==> config.mk <==
export PLATFORM = ihp-sg13g2
export DESIGN_NAME = jzjpcc_fetch_stage
export DESIGN_NICKNAME = d
export VERILOG_FILES = /design/src/rtl/jzjpcc_fetch_stage.sv
export SDC_FILE = /design/constraint.sdc
export NUM_CORES = 1
export LEC_CHECK = 0
export BUFFER_PORTS_ARGS = -buffer_cell sg13g2_buf_1
export CORE_ASPECT_RATIO = 1.25
export CORE_MARGIN = 22
export CORE_UTILIZATION = 57
export CTS_CLUSTER_DIAMETER = 100
export CTS_CLUSTER_SIZE = 8
export DETAILED_ROUTE_END_ITERATION = 6
export PLACE_DENSITY = 0.94
export SLEW_MARGIN = 20
export SYNTH_ARGS = -nofsm -noshare
export SYNTH_HDL_FRONTEND = slang
export SYNTH_SLANG_ARGS = --single-unit
==> constraint.sdc <==
create_clock -name clock -period 8.1 [get_ports clock]
set_input_delay 0.81 -clock clock [delete_from_list [all_inputs] [get_ports clock]]
set_output_delay 0.81 -clock clock [all_outputs]
set_load 0.01 [all_outputs]
==> src/rtl/jzjpcc_fetch_stage.sv <==
// Fetch stage of the pipelined core: owns the PC, applies execute redirects,
// and feeds the fetch/decode pipeline register with bubbles on flush or halt.
module jzjpcc_fetch_stage #(
  parameter logic [31:0] RESET_VECTOR    = 32'h00000000,
  parameter logic [31:0] NOP_INSTRUCTION = 32'h00000013
) (
  input  logic        clock,
  input  logic        reset,
  input  logic        stall_fetch,
  input  logic        flush_decode,
  input  logic        branchTaken_execute,
  input  logic [31:0] branchTarget_execute,
  input  logic        haltRequest,
  input  logic [31:0] instruction_fetch,
  output logic [31:0] instructionAddress_fetch,
  output logic [31:0] instruction_decode,
  output logic [31:0] pc_decode,
  output logic [31:0] pcPlus4_decode,
  output logic        valid_decode,
  output logic        halted,
  output logic        misalignedTarget
);

  typedef enum logic {RUN, HALTED} state_t;

  state_t      state, state_next;
  logic        set_misaligned;
  logic        misaligned_redirect;
  logic [31:0] pc, pc_next, pc_plus4;
  logic [31:0] instr_next, pcd_next, pcp4_next;
  logic        valid_next;

  assign misaligned_redirect      = branchTaken_execute && (branchTarget_execute[1:0] != 2'b00);
  assign pc_plus4                 = pc + 32'd4;
  assign instructionAddress_fetch = pc;

  always_ff @(posedge clock or posedge reset) begin
    if (reset) state <= RUN;
    else       state <= state_next;
  end

  // A simultaneous halt request wins, so the misaligned flag stays clear then.
  always_comb begin
    state_next     = state;
    set_misaligned = 1'b0;
    if (state == RUN) begin
      if (haltRequest) begin
        state_next = HALTED;
      end else if (misaligned_redirect) begin
        state_next     = HALTED;
        set_misaligned = 1'b1;
      end
    end
  end

  always_comb begin
    halted = (state == HALTED);
  end

  always_ff @(posedge clock or posedge reset) begin
    if (reset)               misalignedTarget <= 1'b0;
    else if (set_misaligned) misalignedTarget <= 1'b1;
  end

  always_comb begin
    pc_next    = pc;
    instr_next = instruction_decode;
    pcd_next   = pc_decode;
    pcp4_next  = pcPlus4_decode;
    valid_next = valid_decode;
    if ((state == HALTED) || haltRequest) begin
      instr_next = NOP_INSTRUCTION;
      valid_next = 1'b0;
    end else begin
      if (misaligned_redirect)      pc_next = pc;
      else if (branchTaken_execute) pc_next = branchTarget_execute;
      else if (!stall_fetch)        pc_next = pc_plus4;

      if (flush_decode) begin
        instr_next = NOP_INSTRUCTION;
        valid_next = 1'b0;
      end else if (!stall_fetch) begin
        instr_next = instruction_fetch;
        pcd_next   = pc;
        pcp4_next  = pc_plus4;
        valid_next = 1'b1;
      end
    end
  end

  always_ff @(posedge clock or posedge reset) begin
    if (reset) begin
      pc                 <= RESET_VECTOR;
      instruction_decode <= NOP_INSTRUCTION;
      pc_decode          <= '0;
      pcPlus4_decode     <= '0;
      valid_decode       <= 1'b0;
    end else begin
      pc                 <= pc_next;
      instruction_decode <= instr_next;
      pc_decode          <= pcd_next;
      pcPlus4_decode     <= pcp4_next;
      valid_decode       <= valid_next;
    end
  end

endmodule

==> ihp-sg13g2_excerpts/config.mk <==
# From ihp-sg13g2/config.mk (excerpt)
# A value set with ?= is a default, which the design's own settings replace.
export DONT_USE_CELLS += \
sg13g2_lgcp_1 \
sg13g2_sighold \
sg13g2_slgcp_1 \
sg13g2_dfrbp_2
export IO_PLACER_V ?= Metal2
export IO_PLACER_H ?= Metal3
export MIN_ROUTING_LAYER    ?= Metal2
export MAX_ROUTING_LAYER    ?= Metal5
==> ihp-sg13g2_excerpts/tech.lef <==
# From ihp-sg13g2/lef/sg13g2_tech.lef (excerpt)
LAYER Metal2
  TYPE ROUTING ;
  DIRECTION VERTICAL ;
  PITCH 0.48 ;
  WIDTH 0.20 ;
END Metal2
LAYER Metal3
  TYPE ROUTING ;
  DIRECTION HORIZONTAL ;
  PITCH 0.42 ;
  WIDTH 0.20 ;
END Metal3
LAYER Metal4
  TYPE ROUTING ;
  DIRECTION VERTICAL ;
  PITCH 0.48 ;
  WIDTH 0.20 ;
END Metal4
LAYER Metal5
  TYPE ROUTING ;
  DIRECTION HORIZONTAL ;
  PITCH 0.42 ;
  WIDTH 0.20 ;
END Metal5
# From ihp-sg13g2/lef/sg13g2_stdcell.lef (excerpt)
SITE CoreSite
  CLASS CORE ;
  SIZE 0.48 BY 3.78 ;
END CoreSite
==> ihp-sg13g2_excerpts/setRC.tcl <==
# From ihp-sg13g2/setRC.tcl (excerpt)
# kohm/um and pF/um, for estimates until the routed wires are extracted.
set_layer_rc -layer Metal2 -resistance 2.53519E-03 -capacitance 1.69121E-04
set_layer_rc -layer Metal3 -resistance 1.54329E-03 -capacitance 1.82832E-04
set_layer_rc -layer Metal4 -resistance 6.31424E-04 -capacitance 1.66454E-04
set_layer_rc -layer Metal5 -resistance 6.84051E-04 -capacitance 8.57431E-05
set_wire_rc -signal -resistance 2.07259E-03 -capacitance 1.73072E-04
set_wire_rc -clock -resistance 2.48603E-03 -capacitance 1.44812E-04
==> ihp-sg13g2_excerpts/cells.lib <==
/* Excerpt of the cell library that the flow read, with its values unchanged. It holds, for a
   selection of cell families, the type with the most instances after synthesis of the first run. It
   also covers part of the worst setup path after layout of the first run. Delay tables are given
   for some arcs of that path, cut to the rows and columns near its slews and loads. Of an arc's
   conditions, only those that set its delay on the path are kept. Other cells, attributes and
   tables are omitted. */
/* ihp-sg13g2/lib/sg13g2_stdcell_typ_1p20V_25C.lib */
library (sg13g2_stdcell_typ_1p20V_25C) {
  delay_model : table_lookup;
  capacitive_load_unit (1,pf);
  leakage_power_unit : "1pW";
  time_unit : "1ns";
  voltage_unit : "1V";
  input_threshold_pct_fall : 50;
  input_threshold_pct_rise : 50;
  nom_temperature : 25;
  nom_voltage : 1.2;
  output_threshold_pct_fall : 50;
  output_threshold_pct_rise : 50;
  slew_lower_threshold_pct_fall : 20;
  slew_lower_threshold_pct_rise : 20;
  slew_upper_threshold_pct_fall : 80;
  slew_upper_threshold_pct_rise : 80;
  operating_conditions (sg13g2_stdcell_typ_1p20V_25C) {
    process : 1;
    temperature : 25;
    voltage : 1.2;
  }
  lu_table_template (TIMING_DELAY_7x7ds1) {
    variable_1 : input_net_transition;
    variable_2 : total_output_net_capacitance;
  }
  cell (sg13g2_a21oi_1) {
    area : 9.072;
    cell_leakage_power : 114.477;
    pin (Y) {
      direction : "output";
      function : "!((A1*A2)+B1)";
      max_capacitance : 0.3;
      timing () {
        related_pin : "B1";
        timing_sense : negative_unate;
        timing_type : combinational;
        when : "(A1 * !A2)";
        cell_rise (TIMING_DELAY_7x7ds1) {
          index_1 ("0.0186, 0.0966");
          index_2 ("0.001, 0.0234");
          values ( \
            "0.0442518, 0.177882", \
            "0.0714742, 0.213119" \
          );
        }
      }
    }
    pin (A1) {
      direction : "input";
      capacitance : 0.00301392;
    }
    pin (A2) {
      direction : "input";
      capacitance : 0.00304949;
    }
    pin (B1) {
      direction : "input";
      capacitance : 0.00287829;
    }
  }
  cell (sg13g2_buf_1) {
    area : 7.2576;
    pin (X) {
      direction : "output";
      function : "A";
      max_capacitance : 0.3;
      timing () {
        related_pin : "A";
        timing_sense : positive_unate;
        timing_type : combinational;
        cell_rise (TIMING_DELAY_7x7ds1) {
          index_1 ("0.0966, 0.174, 0.3294, 0.6408");
          index_2 ("0.0234, 0.039, 0.0648");
          values ( \
            "0.149228, 0.192875, 0.26469", \
            "0.170779, 0.214343, 0.286279", \
            "0.202704, 0.246186, 0.317797", \
            "0.249008, 0.292117, 0.363637" \
          );
        }
        cell_fall (TIMING_DELAY_7x7ds1) {
          index_1 ("0.0186, 0.0966, 0.174");
          index_2 ("0.001, 0.0234, 0.039");
          values ( \
            "0.0526983, 0.107891, 0.142774", \
            "0.0854813, 0.142136, 0.177085", \
            "0.105421, 0.163464, 0.198522" \
          );
        }
      }
    }
    pin (A) {
      direction : "input";
      capacitance : 0.00226339;
    }
  }
  cell (sg13g2_dfrbpq_1) {
    area : 48.9888;
    cell_leakage_power : 510.516;
    pin (Q) {
      direction : "output";
      function : "IQ";
      max_capacitance : 0.3;
    }
    pin (CLK) {
      direction : "input";
      capacitance : 0.00276968;
    }
    pin (D) {
      direction : "input";
      capacitance : 0.00141962;
    }
    pin (RESET_B) {
      direction : "input";
      capacitance : 0.00508666;
    }
    ff (IQ,IQN) {
      clear : "RESET_B'";
      clocked_on : "CLK";
      next_state : "D";
    }
  }
  cell (sg13g2_nand2b_1) {
    area : 9.072;
    pin (Y) {
      direction : "output";
      function : "!(!A_N*B)";
      max_capacitance : 0.3;
      timing () {
        related_pin : "B";
        timing_sense : negative_unate;
        timing_type : combinational;
        cell_fall (TIMING_DELAY_7x7ds1) {
          index_1 ("0.0966, 0.174, 0.3294");
          index_2 ("0.001, 0.0234, 0.039, 0.0648");
          values ( \
            "0.0611691, 0.167966, 0.232847, 0.338875", \
            "0.0754259, 0.198831, 0.266945, 0.37446", \
            "0.0940075, 0.24977, 0.326231, 0.441276" \
          );
        }
      }
    }
    pin (A_N) {
      direction : "input";
      capacitance : 0.00224218;
    }
    pin (B) {
      direction : "input";
      capacitance : 0.00302537;
    }
  }
  cell (sg13g2_nor2_1) {
    area : 7.2576;
    cell_leakage_power : 82.9235;
    pin (Y) {
      direction : "output";
      function : "!(A+B)";
      max_capacitance : 0.3;
      timing () {
        related_pin : "B";
        timing_sense : negative_unate;
        timing_type : combinational;
        cell_rise (TIMING_DELAY_7x7ds1) {
          index_1 ("0.0186, 0.0966, 0.174, 0.3294");
          index_2 ("0.0234, 0.039, 0.0648");
          values ( \
            "0.167884, 0.257977, 0.406183", \
            "0.203188, 0.293381, 0.442158", \
            "0.236449, 0.327929, 0.476635", \
            "0.294866, 0.395804, 0.54924" \
          );
        }
        cell_fall (TIMING_DELAY_7x7ds1) {
          index_1 ("0.0966, 0.174");
          index_2 ("0.001, 0.0234");
          values ( \
            "0.0431965, 0.119781", \
            "0.0545436, 0.154157" \
          );
        }
      }
    }
    pin (A) {
      direction : "input";
      capacitance : 0.00304068;
    }
    pin (B) {
      direction : "input";
      capacitance : 0.00291906;
    }
  }
}
Word-level counts from Yosys, hierarchy flattened

Cells that the tools add are included.

Register bits: 131
Input bits: 70
Output and inout bits: 131
Word-level logic and storage cells: 32

$add $sub $neg: 1
Eq/ne operators: 2
Mux-type cells: 13
Bitwise gates (word level): 4
Reduce and logical (&&, ||, !) cells: 5

Operators by type and width:

| cell                  | count |
|---|---|
| $mux 32               | 5 |
| $add 32x3->32 const B | 1 |
| $mux 1                | 8 |
| $reduce_and 3->1      | 2 |
| $not 1->1             | 4 |
| $ne 3x1->1 const B    | 1 |
| $ne 2x1->1 const B    | 1 |
| $reduce_bool 2->1     | 1 |
| $logic_and 1x1->1     | 1 |
| $logic_or 1x1->1      | 1 |

Logic depth before layout (Yosys ltp)

Gate-level depths: netlist of the first run.

Word-level depth: 5
Depth in mapped cells: 9
Depth with buffers taken out: 5

Worst setup path before layout of the first run

OpenSTA, ideal clock, no wires.

Path type: input to register
Start point: in haltRequest
End point: reg pc_decode[10]
Library setup time: 0.122 ns
Data arrival time: 1.640 ns
Data required time: 7.978 ns
Setup slack: 6.338 ns
Stages: 7
Path buffers: 3
Cell sequence: nor2_1 nand2b_1 buf_1 nor2_1 buf_2 buf_2 mux2_1

Cells in the longest elaborated chain, start to end: 3

Ends and longest elaborated chain:

| item                       | line | text |
|---|---|---|
| start: declaration         | 13   | `input logic haltRequest,` |
| $logic_or 1x1->1           | 71   | `if ((state == HALTED) \|\| haltRequest) begin` |
| $not 1->1 (no line)        | --   |  |
| $reduce_and 3->1 (no line) | --   |  |
| end signal: assignment     | 101  | `pc_decode <= pcd_next;` |
| end: declaration           | 17   | `output logic [31:0] pc_decode,` |

Every way passes these cells.
A chain may end at the register's enable or synchronous reset.

Worst setup path in the final report of the first run

Start point: in haltRequest
End point: reg pcPlus4_decode[22]

Cells in the longest elaborated chain, start to end: 3

Ends and longest elaborated chain:

| item                       | line | text |
|---|---|---|
| $logic_or 1x1->1           | 71   |  |
| $not 1->1 (no line)        | --   |  |
| $reduce_and 3->1 (no line) | --   |  |
| end signal: assignment     | 102  | `pcPlus4_decode <= pcp4_next;` |
| end: declaration           | 18   | `output logic [31:0] pcPlus4_decode,` |

Every way passes these cells.

Use of the excerpt's cells after synthesis of the first run

Cells by type:

| cell             | count | total area (um^2) |
|---|---|---|
| dfrbpq_1         | 129   | 6,319.6 |
| nor2_1           | 85    | 616.9 |
| a21oi_1          | 67    | 607.8 |
| buf_1            | 53    | 384.7 |
| nand2b_1         | 8     | 72.6 |
| other types (25) | 303   | 3,421.5 |
| all cells        | 645   | 11,423.0 |

Slew, load and delay along the final worst setup path of the first run

With extracted wires. A load is pins plus wire; the timer also models wire resistance, so a delay can differ from the table's value at that load.

Path type: input to register
Input arrival: 0.8100 ns

Arcs:

| cell     | timing arc | transitions  | wire delay to the input (ns) | slew at the input (ns) | fanout | load (pF) | arc delay (ns) |
|---|---|---|---|---|---|---|---|
| buf_1    | A to X     | fall to fall | 0.0001                       | 0.0002                 | 2      | 0.0076    | 0.0612 |
| nor2_1   | B to Y     | fall to rise | 0.0001                       | 0.0321                 | 7      | 0.0283    | 0.2018 |
| nand2b_1 | B to Y     | rise to fall | 0.0004                       | 0.2433                 | 8      | 0.0338    | 0.2691 |
| nor2_1   | B to Y     | fall to rise | 0.0002                       | 0.2213                 | 7      | 0.0367    | 0.3344 |
| buf_1    | A to X     | rise to rise | 0.0001                       | 0.3264                 | 6      | 0.0284    | 0.2158 |
| buf_1    | A to X     | rise to rise | 0.0004                       | 0.1232                 | 8      | 0.0492    | 0.2277 |
| buf_1    | A to X     | rise to rise | 0.0014                       | 0.2052                 | 7      | 0.0324    | 0.2021 |
| buf_1    | A to X     | rise to rise | 0.0002                       | 0.1382                 | 8      | 0.0301    | 0.1794 |
| nor2_1   | B to Y     | rise to fall | 0.0002                       | 0.1289                 | 1      | 0.0041    | 0.0598 |
| a21oi_1  | B1 to Y    | fall to rise | 0.0000                       | 0.0395                 | 1      | 0.0023    | 0.0592 |

Data arrival time: 2.6236 ns
Data required time: 8.3420 ns
Setup slack: 5.7184 ns

==> run metrics, run 1 <==
critical path launch point type=primary input; Buffers & Inverters on Critical Path=5; number of synthesized register bits=129; Slowest-stage cell, CP=sg13g2_nor2_1; Die Y=roughly 200 µm; minimum setup slack among reg-to-reg paths=6020 ps; Core Area=a little under 0.02 mm²; clock net sink count=129; data required time at the worst endpoint=~8300 ps; cell mode on critical path=sg13g2_buf_1; Final Slew Violations=0; total vias in the final route=about 5500; via count of the first global-routing pass=5533; Power Total=~1.8 mW; CP max stage delay=330 ps; ANT nets after route=0; Max-cap violations=0; Num CTS Buffers=49; transition at the pin with the smallest max-transition slack=approximately 400 ps; worst slew margin relative to its limit=0.840; fraction of final layout cells with drive strength greater than 1=0.0569; Worst-Skew Late Latency=roughly 370 ps; ordered cell list for the critical path=buf_1 -> nor2_1 -> nand2b_1 -> nor2_1 -> buf_1 -> buf_1 -> buf_1 -> buf_1 -> nor2_1 -> a21oi_1; last weighted congestion value of the routability-driven placer=roughly 0.62; Metal3 WL post-DR=about 12000 µm; number of max-fanout violations in the final report=1; number of standard cells after synthesis=roughly 650; maximum number of pins on one net before global-route repair=17; reg-to-reg startpoint=halted; data arrival time of the critical path=about 2600 ps; final setup vio count=0; Detailed Routing Iterations Pass 1=5; Reg-to-Reg End=pcPlus4_decode[22]; summed instance area of the synthesized netlist=0.0114 mm²; final routed wirelength across all metal layers=between 20000 and 30000 µm; Total Nets Final=between 900 and 1000; total area of multi-input combinational cells=0.00433 mm²; Antenna diodes=0; source of the worst hold timing path=instructionAddress_fetch[1]; Synthesized Nets=between 700 and 800; core occupancy in the finished layout=0.729; Final period util=0.294; die area=~0.035 mm²; outcome=finished, violations left; Metal2 routed wirelength after detailed routing=approximately 13000 µm; number of tapcells=0; Max Clock Skew=about 12 ps; Layout Area Growth over Synthesis=24.8%; die outline width=around 170 µm; aggregate global routing overflow=0; area used by sequential logic in the layout=about 0.0063 mm²; cts repair resizes=0; vias per inst=~6.1; Crit Path Class=primary input to flip-flop; power density over cell area=between 100 and 150 mW/mm²; number of library cell types mapped by synthesis=30; clock slew at the register clock pins of the worst setup and hold paths=~20 ps; violation count after the first detailed-route iteration=around 340; first-pass GRT wire length=~40000 µm; FP Rows=41; initial core utilization=0.584; crit-path max FO=8; final worst path period need=2380 ps; launching instance or port of the critical path=haltRequest; Leak Pwr=between 400 and 500 nW; yosys warns=1; postcts setup bufs=0; worst reg2reg path depth=9; share of the yosys chip area belonging to registers=0.553; detail-routed net length per standard cell=29.3 µm; global-route total usage across every layer=0.102; CP Capture Type=flip-flop; CP top delay family=buffers and inverters; instance count after placement with tap cells included=~850; total negative slack for setup checks=0 ps; final std cells w/o fill=~900; average instance area after synthesis=roughly 18 µm²; Peak VDD IR=roughly 1700 µV; total half-perimeter wirelength after legalization and detailed placement=~20000 µm; clock tree from TritonCTS=done; number of hold-repair buffers added at the cts stage=0; Hold Violations, Final=0; cell at the root of the clock tree=sg13g2_buf_8; initial antenna violation count=0; detailed-route DRC error count=0; unrepaired setup endpoints after global routing=no; Filler Cells Inserted=830; CTS H-Tree Depth=5; clock buffer depth=3; worst hold path type=flip-flop to flip-flop; port buffer count=200; number of primary I/O pins=201; worst hold stages=1; hold-critical path endpoint=instructionAddress_fetch[1]; violations in the final reports=max-fanout violations; achievable frequency=approximately 0.42 GHz; Metal4 Wirelength=around 1300 µm
## synth_stat cells
cell type	instances	area, µm²
sg13g2_a21o_1	1	12.7
sg13g2_a21oi_1	67	608
sg13g2_a221oi_1	7	102
sg13g2_a22oi_1	12	130
sg13g2_and2_1	14	127
sg13g2_and3_1	4	50.8
sg13g2_and4_1	3	43.5
sg13g2_buf_1	53	385
sg13g2_buf_16	1	45.4
sg13g2_buf_2	12	109
sg13g2_buf_4	2	29.0
sg13g2_buf_8	4	94.3
sg13g2_dfrbpq_1	129	6320
sg13g2_inv_1	20	109
sg13g2_mux2_1	34	617
sg13g2_nand2_1	20	145
sg13g2_nand2b_1	8	72.6
sg13g2_nand3_1	26	236
sg13g2_nand3b_1	4	50.8
sg13g2_nand4_1	19	207
sg13g2_nor2_1	85	617
sg13g2_nor2b_1	30	272
sg13g2_nor3_1	8	72.6
sg13g2_nor4_1	2	21.8
sg13g2_nor4_2	2	43.5
sg13g2_o21ai_1	36	327
sg13g2_or2_1	6	54.4
sg13g2_or4_1	7	102
sg13g2_xnor2_1	12	174
sg13g2_xor2_1	17	247
## stage by stage
step | cell area [µm²] | worst slack, ps | hold slack (ps)
after global placement | 12700 | 5500 | 274
after global routing | 14300 | 5560 | 299
after floorplan | 11400 | 4880 | 263
after detailed placement | 12700 | 5410 | 281
after CTS | 14300 | 5770 | 288
final | 14300 | 5720 | 287
## per-layer routing
layer | up-vias | global-route usage | share of wire
Metal1 | 2796 | - | -
Metal2 | 2476 | 0.253 | 0.51
Metal3 | 216 | 0.157 | 0.44
Metal4 | 4 | 0.00833 | 0.050
Metal5 | - | 0 | 0.00065
## worst register-to-register path, stage by stage, from the launching register on
cell	delay, ps
sg13g2_dfrbpq_1	200
sg13g2_nor2_1	220
sg13g2_nand2b_1	270
sg13g2_nor2_1	330
sg13g2_buf_1	220
sg13g2_buf_1	230
sg13g2_buf_1	200
sg13g2_buf_1	180
sg13g2_nor2_1	60
sg13g2_a21oi_1	60
## cell families after synthesis
group / Yosys count / synth area share
AO/OA/AOI/OAI: 123 / 0.103
XOR/XNOR: 29 / 0.0369
flip-flops: 129 / 0.553
multiplexers: 34 / 0.0540
buffers and inverters: 92 / 0.0675
AND/OR/NAND/NOR: 238 / 0.185
## worst max path at each step
stage	slack, ps	depth (start not counted)	to
4_1_cts	5770	10	pcPlus4_decode[22]
6_report	5720	10	pcPlus4_decode[22]
3_5_place_dp	5410	10	pcPlus4_decode[27]
5_1_grt	5560	10	pcPlus4_decode[23]
3_3_place_gp	5500	10	pcPlus4_decode[23]
2_1_floorplan	4880	1	halted
## area by class of cell
type / instances / area share
clock inverter: 1 / 0.000382
multi-input combinational: 424 / 0.304
clock buffer: 49 / 0.105
sequential: 129 / 0.443
timing repair buffer: 274 / 0.139
inverter: 20 / 0.00763
## cells in the final DEF (no fill, tap or decap)
| cell | n |
|---|---|
| sg13g2_o21ai_1 | 36 |
| sg13g2_nand2b_1 | 8 |
| sg13g2_a221oi_1 | 7 |
| sg13g2_a22oi_1 | 12 |
| sg13g2_and2_1 | 14 |
| sg13g2_xnor2_1 | 12 |
| sg13g2_a21oi_1 | 67 |
| sg13g2_buf_16 | 16 |
| sg13g2_xor2_1 | 17 |
| sg13g2_or2_1 | 6 |
| sg13g2_a21o_1 | 1 |
| sg13g2_and3_1 | 4 |
| sg13g2_nand4_1 | 19 |
| sg13g2_nand2_1 | 20 |
| sg13g2_mux2_1 | 34 |
| sg13g2_nand3_1 | 26 |
| sg13g2_or4_1 | 7 |
| sg13g2_nor2b_1 | 30 |
| sg13g2_dfrbpq_1 | 129 |
| sg13g2_nor4_1 | 2 |
| sg13g2_nor3_1 | 8 |
| sg13g2_inv_1 | 21 |
| sg13g2_nor2_1 | 85 |
| sg13g2_buf_8 | 33 |
| sg13g2_nor4_2 | 2 |
| sg13g2_and4_1 | 3 |
| sg13g2_nand3b_1 | 4 |
| sg13g2_buf_1 | 274 |
## power by group
part	internal (mW)	switching, mW
clock network	0.584	0.231
registers	0.874	0.00925
logic	0.0278	0.0417
## registers in the layout, summed over array words and instances (netlist names)
name                      flops
instruction_decode           32
halted                        1
pcPlus4_decode               30
misalignedTarget              1
valid_decode                  1
instructionAddress_fetch     32
pc_decode                    32
Power figures use the tool's default switching activity.
==> run 2, diff against run 1 <==
--- a/config.mk
+++ b/config.mk
@@ -8,11 +8,11 @@
 export BUFFER_PORTS_ARGS = -buffer_cell sg13g2_buf_1
 export CORE_ASPECT_RATIO = 1.25
 export CORE_MARGIN = 22
-export CORE_UTILIZATION = 57
+export CORE_UTILIZATION = 53
 export CTS_CLUSTER_DIAMETER = 100
 export CTS_CLUSTER_SIZE = 8
 export DETAILED_ROUTE_END_ITERATION = 6
-export PLACE_DENSITY = 0.94
+export PLACE_DENSITY = 0.88
 export SLEW_MARGIN = 20
 export SYNTH_ARGS = -nofsm -noshare
 export SYNTH_HDL_FRONTEND = slang
==> constraint.sdc (replaced) <==
create_clock -name clock -period 2.29 [get_ports clock]
set_input_delay 0.229 -clock clock [delete_from_list [all_inputs] [get_ports clock]]
set_output_delay 0.229 -clock clock [all_outputs]
set_load 0.01 [all_outputs]
==> run 2 against run 1 <==
Against the previous run:
- the run still ends with max-fanout violations unresolved
- final area grew 0.65%
- power grew to 3.5 times the previous value
- sequential cell count is the same
- sequential power grew to 3.5 times the previous value
- via count shrank 1.2%
==> run metrics, run 2 (synthesis gave the netlist of run 1 again) <==
total vias in the final route=5426; die area=0.0365 mm²; share of power burned in registers=0.498; worst slew margin relative to its limit=0.859; commonest non-fill, non-tap cells in the layout=sg13g2_buf_1 (277), sg13g2_dfrbpq_1 (129), sg13g2_nor2_1 (85), sg13g2_a21oi_1 (67), sg13g2_o21ai_1 (36); Total Nets Final=about 980; Crit Path Class=flip-flop to flip-flop; most common cell after layout, fill and taps aside=sg13g2_buf_1; internal portion of total power=roughly 5.3 mW; number of primary I/O pins=between 200 and 250; Net Sw Power=1.01 mW; vias per inst=between 5 and 6; crit-path max FO=8; Detailed Routing Iterations Pass 1=5; port buffer count=200; CTS H-Tree Depth=5; ordered cell list for the critical path=and4_1 -> and4_1 -> buf_1 -> buf_1 -> nand3_1 -> or4_1 -> nand4_1; cts repair resizes=0; FP Rows=43; min setup slack post-route=slightly below 500 ps; final routed wirelength across all metal layers=roughly 26000 µm; Layout Area Growth over Synthesis=25.6%; unrepaired setup endpoints after global routing=no; Max Clock Skew=about 5.0 ps; last weighted congestion value of the routability-driven placer=0.609; Slowest-stage cell, CP=sg13g2_and4_1; Clock power frac=0.462; Final Slew Violations=0; Max-cap violations=0; outcome=finished, violations left; initial antenna violation count=0; die outline width=between 150 and 200 µm; transition at the pin with the smallest max-transition slack=approximately 350 ps; clock net sink count=around 130; final worst path period need=roughly 1800 ps; Final period util=0.786; Num CTS Buffers=between 40 and 50; core occupancy in the finished layout=0.674; violations in the final reports=max-fanout violations; Filler Cells Inserted=988; total half-perimeter wirelength after legalization and detailed placement=between 15000 and 20000 µm; worst hold path type=primary input to flip-flop; switching part of the total=0.161; clock slew at the register clock pins of the worst setup and hold paths=roughly 20 ps; Gate power share=0.040; Peak VDD IR=about 7300 µV; Antenna diodes=0; launching instance or port of the critical path=instructionAddress_fetch[4]; total negative slack for setup checks=0 ps; Core Area=0.0213 mm²; final std cells w/o fill=about 900; number of tapcells=0; number of hold-repair buffers added at the cts stage=0; reg-to-reg startpoint=instructionAddress_fetch[4]; cell at the root of the clock tree=sg13g2_buf_8; aggregate global routing overflow=0; CP Capture Type=flip-flop; source of the worst hold timing path=branchTarget_execute[2]; initial core utilization=0.536; global-route total usage across every layer=0.0960; first-pass GRT wire length=39200 µm; detail-routed net length per standard cell=28.5 µm; final worst hold slack=~42 ps; post-route design area=roughly 0.014 mm²; Worst-Skew Late Latency=roughly 360 ps; CP max stage delay=310 ps; Hold Violations, Final=0; data arrival time of the critical path=roughly 2000 ps; fraction of final layout cells with drive strength greater than 1=0.0640; violation count after the first detailed-route iteration=between 300 and 400; Die Y=between 200 and 250 µm; achievable frequency=between 0.5 and 0.6 GHz; final setup vio count=0; placed inst area=approximately 0.013 mm²; instance count after placement with tap cells included=~860; via count of the first global-routing pass=roughly 5500; post-placement setup slack=512 ps; clock tree from TritonCTS=done; Leak Pwr=roughly 540 nW; critical path launch point type=flip-flop; number of max-fanout violations in the final report=1; power density over cell area=between 400 and 500 mW/mm²; ANT nets after route=0; Power Total=6.27 mW; data required time at the worst endpoint=between 2000 and 3000 ps; postcts setup bufs=0; clock buffer depth=3; maximum number of pins on one net before global-route repair=17; detailed-route DRC error count=0
-- run 2: cell count changes in the layout (fill, tap and decap cells not counted) --
cell,delta
sg13g2_inv_2,+1
sg13g2_buf_2,+5
sg13g2_inv_1,-1
sg13g2_buf_1,+3
sg13g2_buf_8,+1
-- run 2: power by group through the flow --
| stage | Clock (mW) | Sequential (mW) | Combinational, mW |
|---|---|---|---|
| after CTS | 2.92 | 3.12 | 0.252 |
| after floorplan | 0 | 3.15 | 0.138 |
| after global routing | 3.03 | 3.13 | 0.278 |
| final | 2.89 | 3.12 | 0.250 |
| after detailed placement | 0 | 3.15 | 0.247 |
| after global placement | 0 | 3.14 | 0.243 |
-- run 2: worst paths after layout --
kind | endpoint | slack [ps] | depth (start not counted)
setup / recovery | instructionAddress_fetch[19] | 490 | 7
hold / removal | instructionAddress_fetch[2] | 40 | 3
setup reg to reg | instructionAddress_fetch[19] | 490 | 7
hold reg to reg | instructionAddress_fetch[1] | 300 | 1
max in group asynchronous | pcPlus4_decode[8] | 1440 | 5
min in group asynchronous | instruction_decode[8] | 170 | 2
-- run 2: area by class of cell --
type	instances	area [µm²]	share of cell area
repair buffers	283	2080	0.145
clock inverters	1	5.44	0.000379
inverters	20	111	0.00771
clock buffers	49	1500	0.105
flip-flops and latches	129	6320	0.440
multi-input cells	424	4330	0.302
-- run 2: per-layer routing --
| metal | global-route usage | routed length, µm | vias to the layer above |
|---|---|---|---|
| Metal2 | 0.243 | 13300 | 2472 |
| Metal5 | 0 | 55 | - |
| Metal3 | 0.152 | 11800 | 129 |
| Metal1 | - | - | 2820 |
| Metal4 | 0.000891 | 639 | 5 |
-- run 2: worst max-delay path: cells and delay by family (launching register included) --
kind | cells | cell delay (ps)
simple gates | 5 | 1050
buf+inv | 2 | 370
flops | 1 | 260
==> run 3, diff against run 2 <==
==> constraint.sdc (replaced) <==
create_clock -name clock -period 1.85 [get_ports clock]
set_input_delay 0.185 -clock clock [delete_from_list [all_inputs] [get_ports clock]]
set_output_delay 0.185 -clock clock [all_outputs]
set_load 0.01 [all_outputs]
==> run 3 against run 2 <==
Against the previous run:
- the run still ends with max-fanout violations unresolved
- sequential power grew 24%
- sequential share of layout area shrank 0.33 points
- register-to-register slack lost 250 ps
- utilization grew 0.51 points
==> run metrics, run 3 (synthesis gave the netlist of run 1 again) <==
data required time at the worst endpoint=~2100 ps; fraction of final layout cells with drive strength greater than 1=0.0703; Total Nets Final=just under 1000; number of max-fanout violations in the final report=1; clock tree from TritonCTS=done; Detailed Routing Iterations Pass 1=4; maximum number of pins on one net before global-route repair=17; worst reg2reg path depth=6; Slowest-stage cell, CP=sg13g2_and4_1; final setup vio count=0; minimum setup slack among reg-to-reg paths=around 240 ps; violations in the final reports=max-fanout violations; detailed-route DRC error count=0; postcts setup bufs=0; cell at the root of the clock tree=sg13g2_buf_8; last weighted congestion value of the routability-driven placer=a little over 0.6; final routed wirelength across all metal layers=between 20000 and 30000 µm; total half-perimeter wirelength after legalization and detailed placement=roughly 20000 µm; number of primary I/O pins=201; outcome=finished, violations left; Antenna diodes=0; crit-path max FO=8; initial core utilization=0.536; ordered cell list for the critical path=and4_1 -> and4_1 -> buf_1 -> nand4_1 -> or4_1 -> nand4_1; most common cell after layout, fill and taps aside=sg13g2_buf_1; post-route design area=0.0145 mm²; clock slew at the register clock pins of the worst setup and hold paths=around 20 ps; Hold Violations, Final=0; Max-cap violations=0; clock net sink count=between 100 and 150; commonest non-fill, non-tap cells in the layout=sg13g2_buf_1 (273), sg13g2_dfrbpq_1 (129), sg13g2_nor2_1 (85), sg13g2_a21oi_1 (67); vias per inst=6.02; Metal4 Wirelength=between 700 and 800 µm; Crit Path Class=flip-flop to flip-flop; Leak Pwr=about 540 nW; total vias in the final route=5488; CP max stage delay=between 200 and 300 ps; reg-to-reg startpoint=instructionAddress_fetch[9]; Peak VDD IR=roughly 5600 µV; ANT nets after route=0; initial antenna violation count=0; detail-routed net length per standard cell=~29 µm; Max Clock Skew=~6.0 ps; aggregate global routing overflow=0; achievable frequency=0.620 GHz; unrepaired setup endpoints after global routing=no; CTS H-Tree Depth=5; worst slew margin relative to its limit=0.787; launching instance or port of the critical path=instructionAddress_fetch[9]; port buffer count=200; placed inst area=about 0.013 mm²; power density over cell area=536 mW/mm²; transition at the pin with the smallest max-transition slack=about 530 ps; clock buffer depth=3; Reg-to-Reg End=instructionAddress_fetch[28]; Num CTS Buffers=slightly below 50; FP Rows=43; Worst-Skew Late Latency=360 ps; critical path launch point type=flip-flop; worst hold path type=primary input to flip-flop; data arrival time of the critical path=about 1900 ps; termination of the worst setup path=instructionAddress_fetch[28]; number of tapcells=0; Metal2 routed wirelength after detailed routing=about 14000 µm; via count of the first global-routing pass=5614; Die Y=roughly 210 µm; Filler Cells Inserted=957; die area=~0.036 mm²; global-route total usage across every layer=0.0991; violation count after the first detailed-route iteration=slightly below 400; Layout Area Growth over Synthesis=26.6%; total negative slack for setup checks=0 ps; Core Area=0.0213 mm²; die outline width=around 180 µm; CP Capture Type=flip-flop; first-pass GRT wire length=40400 µm; final worst path period need=1610 ps; Final Slew Violations=0; Metal3 WL post-DR=~12000 µm; Final period util=0.872
[run 3: changes by cell type in the layout (fill, tap and decap cells not counted)]
cell                  change
sg13g2_buf_1              -4
sg13g2_dlygate4sd3_1      +3
sg13g2_buf_2              +3
sg13g2_buf_8              +2
sg13g2_buf_4              +1
[run 3: worst min path at each step]
stage	endpoint	from	slack (ps)	depth (start not counted)
2_1_floorplan	instructionAddress_fetch[0]	instructionAddress_fetch[0]	260	1
3_3_place_gp	instructionAddress_fetch[1]	instructionAddress_fetch[1]	280	1
3_5_place_dp	pcPlus4_decode[30]	pcPlus4_decode[30]	290	2
4_1_cts	instruction_decode[0]	instruction_fetch[0]	5	4
5_1_grt	instruction_decode[0]	instruction_fetch[0]	10	4
6_report	instruction_decode[4]	instruction_fetch[4]	20	4
[run 3: timing repair]
item	4_1_cts	5_1_grt
setup endpoints to repair	0	0
endpoints found under the hold margin	3	0
hold buffers	3	0
resized for setup	0	0
[run 3: worst max-delay path, delay by kind of cell (launching register included)]
family / cells / cell delay, ps
DFF: 1 / 230
buffers and inverters: 1 / 210
and+or+nand+nor: 5 / 1040
[run 3: metrics by stage]
stage / utilization / hold WS [ps] / setup slack, ps / std cells / power (mW)
floorplan: - / 263 / 328 / 645 / 4.07
global placement: 0.606 / 276 / 287 / 858 / 4.19
detailed placement: 0.606 / 292 / 232 / 858 / 4.20
CTS: 0.679 / 5.24 / 253 / 911 / 7.78
global route: 0.679 / 12.2 / 83.4 / 911 / 7.97
finish: 0.679 / 23.4 / 237 / 911 / 7.76
[run 3: cell type report]
class,count,area [µm²],area share
sequential,129,6320,0.437
multi-input combinational,424,4330,0.300
clock inverter,1,5.44,0.000376
timing repair buffer,288,2190,0.151
inverter,20,111,0.00765
clock buffer,49,1500,0.104
[run 3: report_power, final]
part / switching, mW / total [mW] / internal (mW)
Sequential: 0.0379 / 3.87 / 3.83
Combinational: 0.189 / 0.315 / 0.126
Clock: 1.02 / 3.58 / 2.56
[run 3: per-layer routing]
layer | vias to the layer above | track usage | share of wire
Metal1 | 2831 | - | -
Metal2 | 2524 | 0.257 | 0.52
Metal3 | 133 | 0.152 | 0.45
Metal4 | 0 | 0.000509 | 0.027
Metal5 | - | 0 | 0
